$ cat config.mk
export PLATFORM = ihp-sg13g2
export DESIGN_NAME = resp_misr_compactor
export DESIGN_NICKNAME = d
export VERILOG_FILES = /design/src/rtl/resp_misr_pkg.sv /design/src/rtl/misr_step.sv /design/src/rtl/resp_misr_compactor.sv
export SDC_FILE = /design/constraint.sdc
export NUM_CORES = 1
export LEC_CHECK = 0
export BUFFER_PORTS_ARGS = -buffer_cell sg13g2_buf_2
export CAP_MARGIN = 20
export CORE_AREA = 25 25 127 130
export DETAILED_ROUTE_END_ITERATION = 12
export DIE_AREA = 0 0 152 155
export PLACE_DENSITY_LB_ADDON = 0.25
export RECOVER_POWER = 50
export SLEW_MARGIN = 15
export SYNTH_ARGS = -nofsm -noshare
export SYNTH_HDL_FRONTEND = slang
export SYNTH_SLANG_ARGS = --single-unit
$ cat constraint.sdc
create_clock -name clk -period 1.5 [get_ports clk]
set_input_delay 0.3 -clock clk [delete_from_list [all_inputs] [get_ports clk]]
set_output_delay 0.3 -clock clk [all_outputs]
set_load 0.1 [all_outputs]
$ cat src/rtl/resp_misr_pkg.sv
// Shared types and default constants for the response MISR compactor.
package resp_misr_pkg;

   typedef enum logic [1:0] {
      IDLE = 2'd0,
      RUN  = 2'd1,
      DONE = 2'd2
   } state_t;

   localparam int          SIG_W_DEF = 16;
   localparam int          CNT_W_DEF = 16;
   localparam logic [15:0] POLY_DEF  = 16'h1021;

endpackage

$ cat src/rtl/misr_step.sv
// One combinational MISR step: Galois-form shift with polynomial feedback, then XOR in the response word.
module misr_step #(
   parameter int               SIG_W = 16,
   parameter logic [SIG_W-1:0] POLY  = 16'h1021
) (
   input  logic [SIG_W-1:0] sig,
   input  logic [SIG_W-1:0] r,
   output logic [SIG_W-1:0] sig_next
);

   logic [SIG_W-1:0] shifted;
   logic [SIG_W-1:0] feedback;

   always_comb begin
      shifted  = {sig[SIG_W-2:0], 1'b0};
      feedback = sig[SIG_W-1] ? POLY : '0;
      sig_next = shifted ^ feedback ^ r;
   end

endmodule

$ cat src/rtl/resp_misr_compactor.sv
// Compacts a fixed-length session of 4-bit gate responses into a MISR signature with a ready/valid handoff.
//
// state | meaning
// IDLE  | waiting for start; signature/vec_count keep the last session's result
// RUN   | accepting response vectors until vec_count reaches the latched num_vec
// DONE  | signature presented on sig_valid, held until sig_ready
module resp_misr_compactor
   import resp_misr_pkg::*;
#(
   parameter int               SIG_W = SIG_W_DEF,
   parameter int               CNT_W = CNT_W_DEF,
   parameter logic [SIG_W-1:0] POLY  = SIG_W'(POLY_DEF)
) (
   input  logic             clk,
   input  logic             rst_n,
   input  logic             start,
   input  logic [CNT_W-1:0] num_vec,
   input  logic [SIG_W-1:0] seed,
   input  logic             in_valid,
   output logic             in_ready,
   input  logic             u0,
   input  logic             u1,
   input  logic             w0,
   input  logic             w1,
   output logic             sig_valid,
   input  logic             sig_ready,
   output logic [SIG_W-1:0] signature,
   output logic [CNT_W-1:0] vec_count,
   output logic             busy
);

   state_t           state, state_nx;
   logic [SIG_W-1:0] sig, sig_nx, sig_step, resp;
   logic [CNT_W-1:0] cnt, cnt_nx, cnt_inc;
   logic [CNT_W-1:0] num_lat, num_nx;

   assign resp    = {{(SIG_W-4){1'b0}}, w1, w0, u1, u0};
   assign cnt_inc = cnt + 1'b1;

   misr_step #(
      .SIG_W (SIG_W),
      .POLY  (POLY)
   ) u_step (
      .sig      (sig),
      .r        (resp),
      .sig_next (sig_step)
   );

   always_comb begin
      state_nx = state;
      sig_nx   = sig;
      cnt_nx   = cnt;
      num_nx   = num_lat;
      case (state)
         IDLE: begin
            if (start) begin
               sig_nx   = seed;
               cnt_nx   = '0;
               num_nx   = num_vec;
               state_nx = (num_vec == '0) ? DONE : RUN;
            end
         end
         RUN: begin
            if (in_valid) begin
               sig_nx = sig_step;
               cnt_nx = cnt_inc;
               if (cnt_inc == num_lat) state_nx = DONE;
            end
         end
         DONE: begin
            // start coinciding with sig_ready only closes the session
            if (sig_ready) state_nx = IDLE;
         end
         default: state_nx = IDLE;
      endcase
   end

   always_ff @(posedge clk) begin
      if (!rst_n) begin
         state   <= IDLE;
         sig     <= '0;
         cnt     <= '0;
         num_lat <= '0;
      end else begin
         state   <= state_nx;
         sig     <= sig_nx;
         cnt     <= cnt_nx;
         num_lat <= num_nx;
      end
   end

   assign in_ready  = (state == RUN);
   assign sig_valid = (state == DONE);
   assign busy      = (state != IDLE);
   assign signature = sig;
   assign vec_count = cnt;

endmodule

# Word-level counts from Yosys, hierarchy flattened
# Cells that the tools add are included.
# classes
add_sub_neg	1
n_eq_ne	7
mux	13
n_bitwise	2
reduce_logical	7
# ops
op	n
$mux 16	4
$pmux 16 s2	2
$add 16x1->16 const B	1
$eq 16x16->1	1
$logic_not 16->1	1
$xor 16x16->16	1
$xor 16x4->16	1
$mux 13	1
$mux 2	5
$pmux 2 s3	1
$ne 2x1->1 const B	2
$ne 2x2->1 const B	2
$reduce_and 4->1	1
$reduce_bool 2->1	2
$reduce_and 3->1	1
$eq 2x1->1 const B	1
$eq 2x2->1 const B	1
$logic_not 2->1	1
$reduce_and 2->1	1
# word_totals
regBits	50
in_bits	41
output_inout_bits	35
wordCells	34

# Depth between registers and ports, before layout
# Gate-level depths: netlist of the first run.
# depth
depth_word	5
depth_mapped	8
mapped_depth_nobuf	7

# Hierarchy
# A second synthesis of the first run with hierarchy kept.
# unflattened
hier_cells	383
area_unflattened_um2	5796.7
# modules_own_cells
module	n_inst	cells_per_inst	area_each_um2	seq_area_each_um2
resp_misr_compactor	1	365	5535.5	2449.4
misr_step	1	18	261.3	0.0

# Least setup slack after synthesis of the first run
# OpenSTA, ideal clock, no wires.
# synth_path
path_kind	register to register
start	reg cnt[5], in the netlist vec_count[5]
end	reg state[0]
setup_ns	0.119
arrival_ns	1.646
required_time_ns	1.381
path_slack_ns	-0.265
stages_incl_launch_ff	8
path_buffers	1
synth_period_minus_slack_ns	1.765
path_cell_list	dfrbpq_1 > buf_8 > nand4_1 > nor4_1 > mux2_1 > a21oi_1 > nand4_1 > nor2b_1
# synth_between
elab_chain_cells	4
# synth_rtl
element	line_no	source
start, declared	resp_misr_compactor.sv:34	logic [CNT_W-1:0] cnt, cnt_nx, cnt_inc;
start signal, assigned	resp_misr_compactor.sv:87	cnt <= cnt_nx;
$add 16x1->16	resp_misr_compactor.sv:38	assign cnt_inc = cnt + 1'b1;
$eq 16x16->1	resp_misr_compactor.sv:67	if (cnt_inc == num_lat) state_nx = DONE;
$ne 2x1->1 (no source line)	n/a	
$reduce_and 4->1 (no source line)	n/a	
end signal, assigned	resp_misr_compactor.sv:85	state <= state_nx;
end, declared	resp_misr_compactor.sv:32	state_t state, state_nx;
# No other way between the ends.
# A chain may end at the register's enable or synchronous reset.

# Final worst setup path of the first run
# layout_path
start	reg cnt[4], in the netlist vec_count[4]
end	reg state[0]
# The elaborated chain is that of the path after synthesis.

==> flow_metrics.py, run 1 <==
metrics = {
    "pwr": {
        "power_frac_comb": 0.175,
        "p_seq_frac": 0.645,
        "irDropWorstVdd_mv": 3.95,
        "p_leak_nw": 235,
        "swShare": 0.235,
        "powerDensity_nw_per_um2": 427,
        "p_clk_frac": 0.180,
        "total_power_mw": 2.98,
        "p_switching_uw": 701,
        "internal-power_mw": 2.28,
    },
    "synth": {
        "synthCells": 375,
        "dominantRegCellSynth": "dfrbpq_1",
        "ys_seq_elements": 50,
        "synthDistinctLibCells": 35,
        "synth.top_cell.area_share": 0.432,
        "syn_area_per_cell_um2": 15.1,
        "ys_seq_area_frac": 0.432,
        "yosys-top-cells-area": "dfrbpq_1 43%, a21oi_1 6.6%, nand2_1 5.8%, nor2_1 5.5%, a221oi_1 4.1%",
        "yosysTopAreaCell": "dfrbpq_1",
        "yosys_warnings": 1,
        "syn_area_um2": 5670,
    },
    "floorplan": {
        "die_height_um": 155,
        "die_area_um2": 23600,
        "die_w_um": 152,
        "rows": 27,
        "core_um2": 10300,
        "ios": 76,
        "taps": 0,
        "start_util": 0.549,
    },
    "cells_and_area": {
        "final_cell_area_um2": 6980,
        "drive_above_1_share": 0.152,
        "antenna_cells": 0,
        "fin_cells": 533,
        "nFillCells": 554,
        "nNetsFinal": 570,
        "area_growth_syn_to_layout_pct": 23.0,
        "fin_util": 0.675,
    },
    "cts": {
        "cts.clk_slew.worst_paths_ns": 0.05,
        "cts.htree.levels": 3,
        "holdBufCountCts": 0,
        "cts.sinks": 50,
        "cts-root-buf": "buf_4",
        "clockBufferDepth": 2,
        "cts_made_buffers": 9,
        "cts_tree": "built",
        "clk_latency_ns": 0.23,
    },
    "route": {
        "wl_per_cell_um": 24.5,
        "drt-pass1-iter-count": 4,
        "drt_iter0_markers": 216,
        "metal3_length_mm": 5.56,
        "drc": 0,
        "drt-metal2-wl_mm": 6.83,
        "wl_metal4_um": 659,
        "drt_wl_total_mm": 13.1,
        "vias": 3077,
        "final_antenna_net_count": 0,
        "viasPerCell": 5.77,
    },
    "placement": {
        "pre_cts_slack_ns": 0.0582,
        "place_inst": 516,
        "gp_congestion": 0.524,
        "io_buffers": 75,
        "dp_hpwl_mm": 10.8,
        "placed_area_um2": 6820,
    },
    "sta": {
        "fin_ws_ns": 0.0958,
        "relSlewSlack": 0.819,
        "min_period_ns": 1.40,
        "clock_skew_ns": 0.00496,
        "period_share": 0.936,
        "setup_viol": 0,
        "slew_violations": 0,
        "hold_viol": 0,
        "hold_ws_ns": 0.242,
        "rsz0062_at_grt": "false",
        "setup_tns_ns": 0,
        "tightest_slew_ns": 0.453,
        "fanout_violations": 0,
        "max_clock_freq_mhz": 712,
    },
    "setup_path": {
        "cp_data_arrival_time_ns": 1.53,
        "critPathLaunchType": "flop",
        "crit_family": "simple AND/OR/NAND/NOR gates",
        "critPathSlowestCell": "or4_1",
        "cp_max_fo": 8,
        "worstSetupPathType": "reg -> reg",
        "path_common_cell": "nand4_1",
        "r2r_slack_ns": 0.1,
        "cpPeakStageDelay_ns": 0.25,
        "cp-end-kind": "flop",
        "path_buf_inv": 1,
        "path_cells": "nand4_1, buf_4, or4_1, mux2_1, a221oi_1, nand4_1, nor2b_1",
        "crit_required_ns": 1.62,
    },
    "worst_hold_path": {
        "hold_class": "in -> reg",
    },
    "grt": {
        "grt_pass1_wl_mm": 20.0,
        "grt_max_degree": 9,
        "antenna_found_initial": 0,
        "grt_usage": 0.0750,
        "grt_pass1_vias": 3037,
        "gr-total-overflow": 0,
    },
    "run": {
        "cap_violations": 0,
    },
    "run_status": {
        "status": "finished clean",
    },
}
power by group through the flow:
stage	registers [mW]	logic (mW)	clock network [mW]
2_1_floorplan	2.08	0.239	0
3_3_place_gp	1.94	0.518	0
3_5_place_dp	1.95	0.525	0
4_1_cts	1.92	0.528	0.548
5_1_grt	1.93	0.566	0.602
6_report	1.92	0.522	0.538
metal layers:
metal	part of all wire	GRT usage
Metal3	0.42	0.115
Metal2	0.52	0.194
Metal5	0.0028	0
Metal4	0.050	0.000194
path summary, 6_finish.rpt:
kind | cells after the start | start | to
worst max-delay path | 7 | vec_count[4]$_SDFFE_PN0P_ | state[0]$_SDFFE_PN0P_
worst min register to register | 2 | num_lat[5]$_SDFFE_PN0P_ | num_lat[5]$_SDFFE_PN0P_
worst min-delay path | 3 | num_vec[8] | num_lat[8]$_SDFFE_PN0P_
worst max register to register | 7 | vec_count[4]$_SDFFE_PN0P_ | state[0]$_SDFFE_PN0P_
Yosys cell counts (6+ instances only):
cell type	instances
dfrbpq_1	50
nand2_1	45
nor2_1	43
a21oi_1	41
buf_1	17
a221oi_1	16
xnor2_1	15
inv_1	14
nor3_1	14
o21ai_1	14
mux2_1	11
nand3_1	11
nand4_1	11
and2_1	10
nand2b_1	9
a22oi_1	8
nor2b_1	7
nor4_1	6
sequential cells by signal (all words and copies together) (netlist names):
| name | count |
|---|---|
| num_lat | 16 |
| signature | 16 |
| vec_count | 16 |
| state | 2 |
cell families (layout without fill, tap and decap cells):
logic type,count (synthesis),count (layout),share of synthesized area
and+or+nand+nor,174,174,0.269
AOI/OAI and AO/OA,81,81,0.149
DFF,50,50,0.432
buffers and inverters,38,147,0.0576
xor gates and xnor gates,18,18,0.0461
muxes,13,13,0.0454
other,1,50,0.00128
area by class of cell:
cell class,instances,area [µm²],share of cell area
clock buffer,9,131,0.0187
inverter,14,76.2,0.0109
tie,50,363,0.0520
clock inverter,6,32.7,0.00468
sequential,50,2470,0.354
timing repair buffer,118,1000,0.144
multi-input combinational,286,2900,0.416
tightest hold or removal path, cell delays in order:
cell and delay (ns):
buf_2 0.06, nand2_1 0.03, a21oi_1 0.05
cells in the final DEF, fill, tap and decap left out, types with 14 or more instances in the layout:
cell | Yosys | layout
a21oi_1 | 41 | 40
a221oi_1 | 16 | 16
xnor2_1 | 15 | 15
o21ai_1 | 14 | 14
buf_1 | 17 | 64
buf_2 | 2 | 51
nor2_1 | 43 | 43
inv_1 | 14 | 20
dfrbpq_1 | 50 | 39
tiehi | 1 | 50
nand2_1 | 45 | 45
nor3_1 | 14 | 14
timing repair:
| action | 4_1_cts | 5_1_grt |
|---|---|---|
| resized for setup | 1 | 3 |
| setup endpoints to repair | 1 | 3 |
| gates cloned | 0 | 0 |
| pin swaps | 0 | 2 |
| setup buffers | 0 | 2 |
(Power assumes the default switching activity.)
==> run 2: changes to the inputs <==
--- a/config.mk
+++ b/config.mk
@@ -5,13 +5,15 @@
 export SDC_FILE = /design/constraint.sdc
 export NUM_CORES = 1
 export LEC_CHECK = 0
+export ABC_AREA = 1
 export BUFFER_PORTS_ARGS = -buffer_cell sg13g2_buf_2
 export CAP_MARGIN = 20
-export CORE_AREA = 25 25 127 130
+export CORE_AREA = 25 25 124 127
 export DETAILED_ROUTE_END_ITERATION = 12
-export DIE_AREA = 0 0 152 155
+export DIE_AREA = 0 0 149 152
 export PLACE_DENSITY_LB_ADDON = 0.25
 export RECOVER_POWER = 50
+export REMOVE_ABC_BUFFERS = 1
 export SLEW_MARGIN = 15
 export SYNTH_ARGS = -nofsm -noshare
 export SYNTH_HDL_FRONTEND = slang
==> run 2 against run 1 <==
  * The run now ends with negative setup slack unresolved
  * Via count decreased by 4.7%
  * Hold slack lost 0.011 ns
  * Synthesized cell count shrank 2.1%
  * Maximum frequency down 27%
  * Utilization grew 3.4 points
  * Sequential power increased by 6%
  * Combinational power up 56%
  * Non-clock buffer count increased by 40
  * Clock skew is essentially flat
  * Area after synthesis shrank 9.5%
  * Critical path depth up 11
  * Largest cell class is now registers
==> flow_metrics.py, run 2 <==
metrics = {
    "run_status": {
        "status": "complete, but fails checks",
        "violations": "negative setup slack",
    },
    "cts": {
        "cts_made_buffers": 9,
        "holdBufCountCts": 0,
        "clockBufferDepth": 2,
        "cts.sinks": 50,
        "cts.clk_slew.worst_paths_ns": 0.05,
        "cts_tree": "built",
        "clk_latency_ns": 0.23,
        "cts-root-buf": "buf_4",
        "cts.htree.levels": 3,
    },
    "worst_hold_path": {
        "min_to": "num_lat[7]$_SDFFE_PN0P_",
        "hp-start": "num_vec[7]",
        "hold_class": "in -> reg",
        "worstHoldPathCells": 3,
    },
    "cells_and_area": {
        "nFillCells": 515,
        "nNetsFinal": 608,
        "drive_above_1_share": 0.165,
        "area_growth_syn_to_layout_pct": 33.7,
        "final_cell_mix": "100 x buf_1, 57 x buf_2, 56 x inv_1",
        "antenna_cells": 0,
        "mostFrequentLayoutCell": "buf_1",
    },
    "setup_path": {
        "critPathLaunchType": "flop",
        "rr_worst_depth": 18,
        "crit_required_ns": 1.61,
        "worstSetupPathType": "reg -> reg",
        "cp_max_fo": 3,
        "reg2reg_to": "state[1]$_SDFFE_PN0P_",
        "cp-end-kind": "flop",
        "r2r_start": "vec_count[2]$_SDFFE_PN0P_",
        "r2r_slack_ns": -0.42,
        "cp_data_arrival_time_ns": 2.02,
    },
    "pwr": {
        "power_frac_comb": 0.241,
        "p_clk_frac": 0.158,
        "p_switching_uw": 964,
        "swShare": 0.285,
        "p_leak_nw": 203,
        "irDropWorstVdd_mv": 9.15,
        "p_seq_frac": 0.602,
        "internal-power_mw": 2.42,
        "powerDensity_nw_per_um2": 493,
        "total_power_mw": 3.38,
    },
    "sta": {
        "fanout_violations": 0,
        "max_clock_freq_mhz": 522,
        "rsz0062_at_grt": "true",
        "period_share": 1.28,
        "slew_violations": 0,
        "min_period_ns": 1.92,
        "fin_ws_ns": -0.415,
        "tightest_slew_ns": 0.436,
        "hold_viol": 0,
        "setup_tns_ns": -1.37,
        "clock_skew_ns": 0.00447,
        "relSlewSlack": 0.826,
        "setup_viol": 6,
    },
    "synth": {
        "yosys.cell_count.top_type": "nand2_1",
        "syn_area_um2": 5130,
        "dominantRegCellSynth": "dfrbpq_1",
        "synthDistinctLibCells": 19,
        "synth_common_cells": "54 x nand2_1, 51 x inv_1, 50 x dfrbpq_1",
        "synth.top_cell.area_share": 0.477,
        "ys_seq_area_frac": 0.477,
        "synthCells": 367,
        "ys_seq_elements": 50,
        "yosysTopAreaCell": "dfrbpq_1",
        "syn_area_per_cell_um2": 14.0,
        "yosys-top-cells-area": "dfrbpq_1 48%, a21oi_1 8.7%, nand2_1 7.6%, o21ai_1 7.6%, inv_1 5.4%",
        "yosys_warnings": 1,
    },
    "grt": {
        "antenna_found_initial": 0,
        "grt_pass1_vias": 2868,
        "grt_max_degree": 9,
        "gr-total-overflow": 0,
        "grt_usage": 0.0715,
        "grt_pass1_wl_mm": 18.2,
    },
    "route": {
        "drt-pass1-iter-count": 4,
        "viasPerCell": 5.13,
        "drt_wl_total_mm": 11.8,
        "drt_iter0_markers": 197,
        "drc": 0,
        "vias": 2931,
        "wl_per_cell_um": 20.7,
        "final_antenna_net_count": 0,
    },
    "floorplan": {
        "start_util": 0.531,
        "rows": 26,
        "die_w_um": 149,
        "ios": 76,
        "core_um2": 9670,
        "die_height_um": 152,
        "die_area_um2": 22600,
        "taps": 0,
    },
    "placement": {
        "io_buffers": 75,
        "dp_hpwl_mm": 9.24,
        "gp_congestion": 0.530,
    },
    "run": {
        "cap_violations": 0,
    },
}
run 2: cell count changes after synthesis, moves of 6 or more:
cell and change:
a21oi_1 +8, and2_1 -9, nor2b_1 +7, nor3_1 -14
a221oi_1 -16, nand2_1 +9, o21ai_1 +29, mux2_1 -11
nor2_1 -20, inv_1 +37, nand3_1 +6, nand4_1 -7
run 2: routing by layer:
layer / share of wire / track usage / up-vias / wire [µm]
Metal1: - / - / 1597 / -
Metal2: 0.53 / 0.179 / 1246 / 6210
Metal3: 0.43 / 0.112 / 88 / 5100
Metal4: 0.043 / 0.00198 / 0 / 506
Metal5: 0 / 0 / - / 0
run 2: area by class of cell:
cell class                 instances  area [µm²]  share of cell area
timing repair buffer             158        1270               0.185
inverter                          51         279              0.0407
sequential                        50        2450               0.358
clock buffer                       9         131              0.0190
clock inverter                     6        32.7             0.00476
multi-input combinational        247        2330               0.340
tie                               50         363              0.0529
run 2: worst max-delay path by stage:
| stage | start | end | slack (ns) | cells after the start |
|---|---|---|---|---|
| global placement | vec_count[2]$_SDFFE_PN0P_ | state[0]$_SDFFE_PN0P_ | -0.20 | 13 |
| CTS | vec_count[0]$_SDFFE_PN0P_ | state[1]$_SDFFE_PN0P_ | -0.36 | 15 |
| finish | vec_count[2]$_SDFFE_PN0P_ | state[1]$_SDFFE_PN0P_ | -0.42 | 18 |
| floorplan | state[0]$_SDFFE_PN0P_ | signature[15]$_SDFFE_PN0P_ | -1.74 | 8 |
| global route | vec_count[2]$_SDFFE_PN0P_ | state[1]$_SDFFE_PN0P_ | -0.55 | 18 |
| detailed placement | vec_count[0]$_SDFFE_PN0P_ | state[1]$_SDFFE_PN0P_ | -0.37 | 17 |
run 2: cell families (layout without fill, tap and decap cells):
group,count (synthesis),in the layout,synth area share
flip-flops,50,50,0.477
AND/OR/NAND/NOR,125,125,0.201
other,1,50,0.00141
XOR/XNOR,19,19,0.0537
AO/OA/AOI/OAI,103,103,0.186
buffers and inverters,69,224,0.0810
run 2: power groups by stage:
stage          clock network [mW]  registers (mW)  logic, mW
4_1_cts                     0.553            2.03      0.816
3_5_place_dp                    0            2.06      0.812
5_1_grt                     0.612            2.05      0.882
3_3_place_gp                    0            2.06      0.796
6_report                    0.533            2.04      0.815
2_1_floorplan                   0            2.30      0.310
run 2: timing repair:
item | in CTS | in global routing
setup buffers | 8 | 6
endpoints found under the hold margin | 0 | 0
endpoints found under the setup margin | 5 | 8
gates resized for setup | 8 | 23
pin swaps | 9 | 20
run 2: stage by stage:
step	area (µm²)	hold WS, ns	utilization	instances	worst slack [ns]
finish	6860	0.232	0.709	571	-0.415
floorplan	5350	0.302	-	398	-1.74
detailed placement	6570	0.326	0.680	544	-0.365
global placement	6570	0.325	0.680	544	-0.204
global route	6860	0.208	0.709	571	-0.554
CTS	6820	0.218	0.705	567	-0.363
run 2: critical path, cell delays in order (launching register included):
cell	delay, ns
dfrbpq_2	0.20
nand3_1	0.13
nor3_2	0.11
buf_1	0.10
buf_1	0.10
nand3_1	0.12
nand2b_1	0.07
nand2_1	0.08
xor2_1	0.12
nand2_2	0.08
nor2_2	0.07
nand2_2	0.05
nor2_1	0.06
nand3_1	0.11
nor2b_2	0.07
nand3_1	0.11
nand2_2	0.06
nand3_1	0.08
a21oi_1	0.08
==> run 3: changes to the inputs <==
--- a/config.mk
+++ b/config.mk
@@ -8,12 +8,13 @@
 export ABC_AREA = 1
 export BUFFER_PORTS_ARGS = -buffer_cell sg13g2_buf_2
 export CAP_MARGIN = 20
-export CORE_AREA = 25 25 124 127
+export CORE_AREA = 25 25 129 132
 export DETAILED_ROUTE_END_ITERATION = 12
-export DIE_AREA = 0 0 149 152
+export DIE_AREA = 0 0 154 157
 export PLACE_DENSITY_LB_ADDON = 0.25
-export RECOVER_POWER = 50
+export RECOVER_POWER = 100
 export REMOVE_ABC_BUFFERS = 1
+export SKIP_CTS_REPAIR_TIMING = 1
 export SLEW_MARGIN = 15
 export SYNTH_ARGS = -nofsm -noshare
 export SYNTH_HDL_FRONTEND = slang
==> constraint.sdc (replaced) <==
create_clock -name clk -period 1.7 [get_ports clk]
set_input_delay 0.34 -clock clk [delete_from_list [all_inputs] [get_ports clk]]
set_output_delay 0.34 -clock clk [all_outputs]
set_load 0.1 [all_outputs]
==> run 3 against run 2 <==
  * Sequential power down 12%
  * Sequential share of layout area up 1.4 points
  * Critical path type unchanged
  * Final cell count down 4.9%
  * Register-to-register slack better by 0.22 ns
  * Clock power down 11%
  * Utilization down 8.3 points
  * Routed wire length down 1.9%
  * The flow still finishes with violations (negative setup slack)
  * Non-clock buffer count down 28
  * First-iteration DRC count down 32%
  * Highest routed layer unchanged
  * Combinational power down 15%
  * Flip-flop and latch count unchanged
==> flow_metrics.py, run 3 (synthesized netlist as in run 2, its figures left out) <==
metrics = {
    "route": {
        "final_antenna_net_count": 0,
        "drt_wl_total_mm": 11.6,
        "drt-pass1-iter-count": 4,
        "metal3_length_mm": 5.38,
        "viasPerCell": 5.14,
        "drc": 0,
        "wl_per_cell_um": 21.3,
        "drt-metal2-wl_mm": 6.03,
        "wl_metal4_um": 183,
        "drt_iter0_markers": 133,
        "vias": 2789,
    },
    "setup_path": {
        "crit_required_ns": 1.81,
        "critPathLaunchType": "flop",
        "path_common_cell": "nand3_1",
        "cpPeakStageDelay_ns": 0.19,
        "cp_max_fo": 3,
        "r2r_slack_ns": -0.20,
        "cp-end-kind": "flop",
        "path_cells": "nand3_1, nor3_2, nand4_1, buf_2, nor3_2, buf_2, nand4_1, buf_1, nand2_1, nand2_2, xnor2_1, nor2b_2, nand3_1, nand2_1, nand3_1, a21oi_1",
        "critPathSlowestCell": "dfrbpq_1",
        "worstSetupPathType": "reg -> reg",
        "cp_data_arrival_time_ns": 2.01,
    },
    "grt": {
        "grt_max_degree": 9,
        "grt_pass1_wl_mm": 17.8,
        "gr-total-overflow": 0,
        "grt_usage": 0.0657,
        "grt_pass1_vias": 2775,
        "top_usage_layer": "Metal2",
        "use_metal2": 0.162,
        "grt_use_metal3": 0.107,
        "antenna_found_initial": 0,
        "use_metal4": 0,
    },
    "pwr": {
        "total_power_mw": 2.96,
        "power_frac_comb": 0.234,
        "swShare": 0.285,
        "irDropWorstVdd_mv": 6.32,
        "p_clk_frac": 0.160,
        "p_seq_frac": 0.606,
        "p_leak_nw": 265,
        "internal-power_mw": 2.12,
        "powerDensity_nw_per_um2": 449,
        "p_switching_uw": 844,
    },
    "cells_and_area": {
        "nFillCells": 615,
        "nNetsFinal": 580,
        "fin_cells": 543,
        "antenna_cells": 0,
        "drive_above_1_share": 0.134,
        "mostFrequentLayoutCell": "buf_1",
        "final_cell_mix": "80 x buf_1, 57 x inv_1, 50 x dfrbpq_1, 50 x tiehi",
        "fin_util": 0.626,
        "area_growth_syn_to_layout_pct": 28.5,
    },
    "cts": {
        "cts.htree.levels": 3,
        "cts.sinks": 50,
        "clockBufferDepth": 2,
        "cts-root-buf": "buf_4",
        "cts.clk_slew.worst_paths_ns": 0.05,
        "cts_tree": "built",
        "cts_made_buffers": 9,
        "clk_latency_ns": 0.23,
    },
    "sta": {
        "max_clock_freq_mhz": 527,
        "rsz0062_at_grt": "true",
        "hold_viol": 0,
        "fanout_violations": 0,
        "period_share": 1.12,
        "min_period_ns": 1.90,
        "setup_viol": 2,
        "hold_ws_ns": 0.270,
        "slew_violations": 0,
        "relSlewSlack": 0.826,
        "fin_ws_ns": -0.199,
        "tightest_slew_ns": 0.437,
        "clock_skew_ns": 0.00406,
    },
    "worst_hold_path": {
        "hold_class": "in -> reg",
    },
    "placement": {
        "dp_hpwl_mm": 9.36,
        "io_buffers": 75,
        "gp_congestion": 0.535,
        "place_inst": 518,
        "pre_cts_slack_ns": -0.106,
    },
    "floorplan": {
        "die_w_um": 154,
        "taps": 0,
        "core_um2": 10500,
        "rows": 27,
        "start_util": 0.487,
        "ios": 76,
        "die_area_um2": 24200,
        "die_height_um": 157,
    },
    "run_status": {
        "status": "complete, but fails checks",
        "violations": "negative setup slack",
    },
    "run": {
        "cap_violations": 0,
    },
}
## run 3: cell type report
class	instances	area (µm²)	area share
Clock inverter	6	32.7	0.00495
Multi-Input combinational cell	247	2300	0.349
Timing Repair Buffer	130	1040	0.158
Tie cell	50	363	0.0550
Inverter	51	278	0.0421
Clock buffer	9	131	0.0198
Sequential cell	50	2450	0.371
## run 3: power groups by stage
stage	Clock [mW]	Combinational, mW	Sequential, mW
after floorplan	0	0.273	2.03
final	0.474	0.693	1.79
after CTS	0.490	0.702	1.79
after detailed placement	0	0.700	1.82
after global routing	0.540	0.754	1.80
after global placement	0	0.688	1.81
## run 3: worst max-delay path, delay by kind of cell, from the launching register on
kind	cells	cell delay (ns)
xor+xnor	1	0.08
compound gates	1	0.07
buf+inv	3	0.36
simple gates	11	1.08
flops	1	0.19
## run 3: through the flow
step           setup TNS, ns  instance area (µm²)
3_3_place_gp          -0.112                 6360
4_1_cts               -0.232                 6520
5_1_grt               -0.855                 6590
2_1_floorplan         -43.64                 5350
3_5_place_dp          -0.202                 6360
6_report              -0.387                 6590
## run 3: worst paths after layout
kind | start | to | cells past startpoint
max reg2reg | vec_count[2]$_SDFFE_PN0P_ | state[1]$_SDFFE_PN0P_ | 16
max | vec_count[2]$_SDFFE_PN0P_ | state[1]$_SDFFE_PN0P_ | 16
min | num_vec[8] | num_lat[8]$_SDFFE_PN0P_ | 3
min reg2reg | num_lat[13]$_SDFFE_PN0P_ | num_lat[13]$_SDFFE_PN0P_ | 2
## run 3: per-layer routing
layer	part of all wire	vias up
Metal2	0.52	1225
Metal1	-	1538
Metal3	0.46	26
Metal5	0	-
Metal4	0.016	0
